## src/rtl/mips_multicycle_core.sv

```systemverilog
// Multi-cycle MIPS subset core: FETCH/DECODE/EXEC/MEM/WB FSM sharing one
// instruction/data memory port with a valid/ready handshake.
module mips_multicycle_core #(
  parameter int          ADDR_WIDTH = 32,
  parameter logic [31:0] RESET_PC   = 32'h0000_0000
) (
  input  logic                  clk,
  input  logic                  rst,
  output logic                  mem_req,
  output logic                  mem_we,
  output logic [ADDR_WIDTH-1:0] mem_addr,
  output logic [31:0]           mem_wdata,
  input  logic [31:0]           mem_rdata,
  input  logic                  mem_ready,
  output logic                  halted,
  output logic                  fault,
  output logic [31:0]           dbg_pc
);

  typedef enum logic [2:0] {S_FETCH, S_DECODE, S_EXEC, S_MEM, S_WB, S_HALT} state_e;
  typedef enum logic [2:0] {K_ALU, K_ADDI, K_LW, K_SW, K_BEQ, K_BNE, K_J} kind_e;

  state_e      state;
  kind_e       kind;
  logic [31:0] pc, ir, a_q, b_q, alu_out, mdr;
  logic        fault_q;
  logic [31:0] rf [32];

  logic [5:0]  opcode, funct;
  logic [4:0]  rs, rt, rd;
  logic [31:0] imm_sx;

  assign opcode = ir[31:26];
  assign rs     = ir[25:21];
  assign rt     = ir[20:16];
  assign rd     = ir[15:11];
  assign funct  = ir[5:0];
  assign imm_sx = {{16{ir[15]}}, ir[15:0]};

  logic  dec_legal;
  kind_e dec_kind;

  always_comb begin
    dec_legal = 1'b1;
    dec_kind  = K_ALU;
    case (opcode)
      6'h00: begin
        case (funct)
          6'h20, 6'h21, 6'h22, 6'h23, 6'h24, 6'h25, 6'h27, 6'h2A: dec_kind = K_ALU;
          default: dec_legal = 1'b0;
        endcase
      end
      6'h08:   dec_kind = K_ADDI;
      6'h23:   dec_kind = K_LW;
      6'h2B:   dec_kind = K_SW;
      6'h04:   dec_kind = K_BEQ;
      6'h05:   dec_kind = K_BNE;
      6'h02:   dec_kind = K_J;
      default: dec_legal = 1'b0;
    endcase
  end

  // Non-R-type kinds all use A + sext(imm) (addi and effective address).
  logic [31:0] alu_y;

  always_comb begin
    alu_y = a_q + imm_sx;
    if (kind == K_ALU) begin
      case (funct)
        6'h22, 6'h23: alu_y = a_q - b_q;
        6'h24:        alu_y = a_q & b_q;
        6'h25:        alu_y = a_q | b_q;
        6'h27:        alu_y = ~(a_q | b_q);
        6'h2A:        alu_y = {31'd0, $signed(a_q) < $signed(b_q)};
        default:      alu_y = a_q + b_q;
      endcase
    end
  end

  always_ff @(posedge clk or negedge rst) begin
    if (!rst) begin
      state   <= S_FETCH;
      kind    <= K_ALU;
      pc      <= RESET_PC;
      ir      <= '0;
      a_q     <= '0;
      b_q     <= '0;
      alu_out <= '0;
      mdr     <= '0;
      fault_q <= 1'b0;
    end else begin
      case (state)
        S_FETCH: begin
          if (mem_ready) begin
            ir    <= mem_rdata;
            pc    <= pc + 32'd4;
            state <= S_DECODE;
          end
        end
        S_DECODE: begin
          a_q  <= rf[rs];
          b_q  <= rf[rt];
          kind <= dec_kind;
          if (ir == 32'h0000_000C) begin
            state <= S_HALT;
          end else if (!dec_legal) begin
            fault_q <= 1'b1;
            state   <= S_HALT;
          end else begin
            state <= S_EXEC;
          end
        end
        S_EXEC: begin
          case (kind)
            K_ALU, K_ADDI: begin
              alu_out <= alu_y;
              state   <= S_WB;
            end
            K_LW, K_SW: begin
              alu_out <= alu_y;
              if (alu_y[1:0] != 2'b00) begin
                fault_q <= 1'b1;
                state   <= S_HALT;
              end else begin
                state <= S_MEM;
              end
            end
            K_BEQ, K_BNE: begin
              // pc already points past the branch, so the offset is relative to it
              if ((a_q == b_q) == (kind == K_BEQ))
                pc <= pc + {imm_sx[29:0], 2'b00};
              state <= S_FETCH;
            end
            default: begin
              pc    <= {pc[31:28], ir[25:0], 2'b00};
              state <= S_FETCH;
            end
          endcase
        end
        S_MEM: begin
          if (mem_ready) begin
            if (kind == K_LW) begin
              mdr   <= mem_rdata;
              state <= S_WB;
            end else begin
              state <= S_FETCH;
            end
          end
        end
        S_WB:    state <= S_FETCH;
        default: state <= S_HALT;
      endcase
    end
  end

  logic [4:0]  wb_dst;
  logic [31:0] wb_data;

  assign wb_dst  = (kind == K_ALU) ? rd : rt;
  assign wb_data = (kind == K_LW) ? mdr : alu_out;

  // r0 is never written, so it reads back as zero without a read-side mux.
  always_ff @(posedge clk or negedge rst) begin
    if (!rst) begin
      for (int i = 0; i < 32; i++) rf[i] <= '0;
    end else if (state == S_WB && wb_dst != 5'd0) begin
      rf[wb_dst] <= wb_data;
    end
  end

  // Port outputs decode the registered state; gating with rst drops a
  // pending request in the same cycle reset is asserted.
  logic [31:0] req_addr;

  assign req_addr  = (state == S_MEM) ? alu_out : pc;
  assign mem_req   = rst && (state == S_FETCH || state == S_MEM);
  assign mem_we    = rst && state == S_MEM && kind == K_SW;
  assign mem_addr  = mem_req ? req_addr[ADDR_WIDTH-1:0] : '0;
  assign mem_wdata = mem_we ? b_q : '0;
  assign halted    = (state == S_HALT);
  assign fault     = fault_q;
  assign dbg_pc    = pc;

endmodule

```

## config.mk

```make
export PLATFORM = ihp-sg13g2
export DESIGN_NAME = mips_multicycle_core
export DESIGN_NICKNAME = d
export VERILOG_FILES = /design/src/rtl/mips_multicycle_core.sv
export SDC_FILE = /design/constraint.sdc
export NUM_CORES = 2
export LEC_CHECK = 0
export BUFFER_PORTS_ARGS = -buffer_cell sg13g2_buf_2
export CORE_UTILIZATION = 42
export CTS_CLUSTER_DIAMETER = 100
export DETAILED_ROUTE_END_ITERATION = 10
export PLACE_DENSITY = 0.63
export REMOVE_ABC_BUFFERS = 1
export SLEW_MARGIN = 10
export SYNTH_ARGS = -nofsm -noshare
export SYNTH_HDL_FRONTEND = slang
export SYNTH_SLANG_ARGS = --single-unit
```

## constraint.sdc

```tcl
create_clock -name clk -period 2 [get_ports clk]
set_input_delay 0.3 -clock clk [delete_from_list [all_inputs] [get_ports clk]]
set_output_delay 0.3 -clock clk [all_outputs]
set_load 0.01 [all_outputs]
```

== Word level (Yosys, flattened, before mapping) ==
Index checks and enable logic that the tools add are counted.

* Bits in registers: 1223
* Output and inout port bits: 100
* Logic and storage cells: 158

* $add $sub $neg: 5
* $lt $le $gt $ge: 5
* Eq/ne operators: 37
* Muxes and demuxes: 36
* Bitwise logic cells: 6
* Reductions and logical operators: 27

{| class="wikitable"
|+ Operator list
! kind !! number
|-
| $bwmux 1024 || 1
|-
| $mux 32 || 12
|-
| $bmux 32 s5 || 2
|-
| $demux 32 s5 || 1
|-
| $pmux 32 s5 || 1
|-
| $pmux 32 s2 || 2
|-
| $add 32x32->32 || 3
|-
| $eq 6x6->1 const B || 10
|-
| $add 32x3->32 const B || 1
|-
| $and 32x32->32 || 1
|-
| $eq 32x32->1 || 1
|-
| $eq 32x4->1 const B || 1
|-
| $lt 32x32->1 || 1
|-
| $not 32->32 || 1
|-
| $or 32x32->32 || 1
|-
| $sub 32x32->32 || 1
|-
| $ge 6x6->1 const B || 3
|-
| $mux 3 || 6
|-
| $not 5->6 || 3
|-
| $pmux 3 s6 || 1
|-
| $ne 2x2->1 const B || 8
|-
| $pmux 3 s5 || 1
|-
| $eq 3x2->1 const B || 4
|-
| $eq 3x3->1 const B || 4
|-
| 26 further kinds || 46
|}

== Longest topological paths before layout ==
* Word-level depth: 8
* Mapped depth: 19
* Mapped depth without buffers: 12

== Worst setup path before layout ==
No wires, ideal clock.

* Path type: reg-to-reg
* Start: register a_q[8]
* End: register alu_out[30]
* Library setup time: 0.122 ns
* Data arrival time: 2.086 ns
* Data required time: 1.878 ns
* Path slack: -0.208 ns
* Stages on the path, launching flop included: 19
* Path buffers: 6
* Period minus slack after synthesis: 2.208 ns
* Cell sequence: dfrbpq_1 buf_16 xor2_1 and3_1 buf_8 and4_1 buf_8 a221oi_1 buf_4 o21ai_1 nand3_1 buf_2 a21o_1 buf_1 a21oi_2 xnor2_1 a221oi_1 nand3_1 mux2_1

* Cells in the longest elaborated chain, start to end: 3
* Elaborated cells on any way between the ends: 5

{| class="wikitable"
|+ RTL lines
! what !! RTL line !! RTL
|-
| start: declaration || 25 || <nowiki>logic [31:0] pc, ir, a_q, b_q, alu_out, mdr;</nowiki>
|-
| start signal: assignment || 101 || <nowiki>a_q <= rf[rs];</nowiki>
|-
| $add 32x32->32 or $sub 32x32->32 (tied branches) || 75, 70 ||
|-
| $pmux 32 s5 || 69 || <nowiki>case (funct)</nowiki>
|-
| $mux 32 * || 68 || <nowiki>if (kind == K_ALU) begin</nowiki>
|-
| end signal: assignment || 116 || <nowiki>alu_out <= alu_y;</nowiki>
|-
| end signal: assignment || 120 || <nowiki>alu_out <= alu_y;</nowiki>
|-
| end: declaration || 25 ||
|}

Mark *: on every way between the ends. The rest lies on a longest branch, timed or not.
A chain may end at the register's enable or synchronous reset.

== Worst setup path after layout ==
* Start: register a_q[0]
* End: register alu_out[21]

Same word-level chain as after synthesis.

==> impl_metrics.ini <==
[detailed_routing]
dr_total_vias = 64166
ant_nets = 0
drt_wl_total_um = 363000
wl_per_cell_um = 41.6
first_iter_violations = 5004
routed_via_density = 7.35
dr.pass1.iters = 5
drc = 0

[cts]
cts_tree = built
cts_buffers = 201
cts.path.max_buffers = 4
cts-root-buf = buf_16
clk_latency_ns = 0.46
htree_levels = 5
clk_pin_slew_ns = 0.03
clock_sinks = 1189

[global_route]
grt_first_pass_wirelength_um = 515000
grt_pass1_vias = 62184
grt-ovfl-total = 0
grt_start_max_net_pins = 17
grt_use_total_pct = 13.1
antenna_found_initial = 2

[setup_path]
rrSetupSlack_ns = -0.24
slowest_delay_ns = 0.23
worstSetupEndpointType = register
critPathSlowestCell = a221oi_1
crit_fanout = 5
required_ns = 2.30
crit_family = compound AO/OA/AOI/OAI gates
cp_num_buf_inv = 2
path_cells = a21o_1, a221oi_1, nor2b_2, buf_1, buf_8, a221oi_1, nor4_2, a221oi_1, o21ai_1, a221oi_1, o21ai_1, a221oi_1, nand3b_1, a22oi_1
cp.arrival_ns = 2.54
crit_top_cell = a221oi_1
startpoint_type = register
path_class = register to register

[sta]
hold_viol = 0
drv_slew = 0
relSlewSlack_pct = 74.5
worst_slack_ns = -0.236
timing.fmax_mhz = 447
finalSetupViolations = 56
drv_fanout = 1
worst_pin_slew_ns = 0.639
skew_ns = 0.0346
finalCritPeriodShare_pct = 112
fin_crit_ns = 2.24
rsz0062_at_grt = yes

[die]
fp.dieW_um = 587
die_h_um = 587
nWellTaps = 0
row_count = 145
dieArea_sq_um = 345000
core_area_sq_um = 303000
io_pins = 135
floorplan.initialDensity_pct = 42.3

[cells_and_area]
final_area_sq_um = 154000
layout_common_cells = buf_1 (1,299), dfrbpq_1 (1,160), a21oi_1 (885)
post-route-util_pct = 51.0
fillers = 16351
fin_nets = 8749
drive_gt1_share_pct = 15.0
synthToLayoutAreaGrowth_pct = 20.4
layout_commonest_cell = buf_1

[power_and_ir_drop]
swShare_pct = 14.7
vdd_ir_drop_max_mv = 15.7
p_switching_uw = 8240
p_clk_share_pct = 41.6
p_leak_uw = 10.4
pwr-share-comb_pct = 0.9
power_frac_seq_pct = 57.4
cellPowerDensity_nw_per_um2 = 363
internal_power_uw = 47700

[status]
violations = max-fanout violations, negative setup slack
status = finished, violations left

[synth]
synthXorXnorAreaFrac_pct = 1.21
syn_inst = 7255
synth-simple-area-share_pct = 13.5
synthMuxAreaShare_pct = 18.8
synth-seq-cells = 1189
postSynthAreaPerCell_sq_um = 17.7
synth_comb_area_leader = multiplexers
ys_types = 36
synth_compound_area_share_pct = 14.9
yosysWarnings = 1
seq_area_frac_synth_pct = 45.5
synth_area_sq_um = 128000

[flow_run]
drv_cap = 0

[placement]
io_buffers = 132
placed_cell_area_sq_um = 140000
dpl.hpwl_um = 285000
place_congestion = 0.544

[hold_path]
hold_class = input port to register
state kept, by name (all words and copies together) (netlist names):
name,count
alu_out,32
dbg_pc,30
ir,32
rf,992
b_q,32
fault,1
state,3
mdr,32
a_q,32
kind,3
what timing repair did:
| item | in CTS | in global routing |
|---|---|---|
| hold endpoints to repair | 32 | 11 |
| setup buffers | 108 | 70 |
| pin swaps | 108 | 142 |
| gates resized for setup | 198 | 225 |
| endpoints found under the setup margin | 364 | 499 |
| hold buffers | 19 | 7 |
worst register-to-register path, stage by stage, from the launching register on:
cell,delay (ns)
dfrbpq_2,0.20
a21o_1,0.15
a221oi_1,0.21
nor2b_2,0.09
buf_1,0.10
buf_8,0.08
a221oi_1,0.17
nor4_2,0.10
a221oi_1,0.23
o21ai_1,0.13
a221oi_1,0.19
o21ai_1,0.12
a221oi_1,0.14
nand3b_1,0.10
a22oi_1,0.06
final cells by class:
cell class	count	area, sq um	area share (%)
multi-input cells	5007	62800	40.7
clock inverters	4	25.4	0.0165
repair buffers	2180	22700	14.7
inverters	133	733	0.475
diodes	2	10.9	0.00706
flip-flops and latches	1189	58300	37.8
clock buffers	214	9640	6.25
tie cells	2	14.5	0.00941
worst paths after layout:
path                       cells past startpoint           to           from
setup / recovery                              14  alu_out[21]         a_q[0]
min in group asynchronous                      3      rf[578]            rst
hold / removal                                 3       ir[15]  mem_rdata[15]
max in group asynchronous                      7      rf[703]            rst
hold reg to reg                                2      rf[785]        rf[785]
setup reg to reg                              14  alu_out[21]         a_q[0]
cells in the mapped netlist:
master    count  area [sq um]
nand3b_1      8           102
xnor2_1      69          1000
mux4_1      544         20700
a22oi_1     138          1500
or4_1         6          87.1
buf_16        1          45.4
xor2_1       38           552
nor2_2        1          10.9
inv_1       133           724
buf_2       128          1160
buf_4        20           290
a221oi_1     70          1020
a21oi_1     949          8610
and4_1        9           131
or2_1        38           345
mux2_1      185          3360
and3_1       22           279
and2_1       88           798
nand4_1      22           240
tielo         1          7.26
a21o_1       74           940
nand2b_1     90           816
nor3_1       92           835
nor4_2        4          87.1
buf_1       772          5600
dfrbpq_1   1189         58200
nand2_1     714          5180
o21ai_1     765          6940
nor2_1      845          6130
buf_8         4          94.3
nor4_1       24           261
or3_1        11           140
a21oi_2       4          58.1
nand3_1      81           735
nor3_2        1          16.3
nor2b_1     115          1040
power by group through the flow:
stage,combinational (uW),sequential (uW),clock (uW)
after floorplan,1.86,32400,0
after global placement,472,32400,0
after detailed placement,482,32400,0
after CTS,510,32100,23200
after global routing,559,32100,24100
final,520,32100,23300
metrics by stage:
| stage | power (uW) | instances | hold slack (ns) | setup TNS (ns) | worst slack (ns) |
|---|---|---|---|---|---|
| floorplan | 32400 | 6331 | 0.269 | -5351.02 | -6.48 |
| global placement | 32900 | 8323 | 0.281 | -19.39 | -0.343 |
| detailed placement | 32900 | 8325 | 0.288 | -26.94 | -0.431 |
| CTS | 55800 | 8666 | 0.00122 | -2.75 | -0.105 |
| global route | 56800 | 8729 | 0.00488 | -16.03 | -0.346 |
| finish | 56000 | 8731 | 0.0850 | -6.87 | -0.236 |
kinds of logic (layout without fill, tap and decap cells):
kind of cell	Yosys count	count (layout)
flip-flops	1189	1189
AND/OR/NAND/NOR	2171	2171
multiplexers	729	729
AO/OA/AOI/OAI	2000	2000
XOR/XNOR	107	107
other	1	4
buffers and inverters	1058	2531
layer usage:
metal	share of wire (%)	wire, um	GRT usage [%]
Metal3	47	172000	22.6
Metal4	6.4	23100	0.980
Metal5	0.44	1610	0.0989
Metal2	46	167000	29.3
No activity file was read; power rests on OpenSTA's default activity.
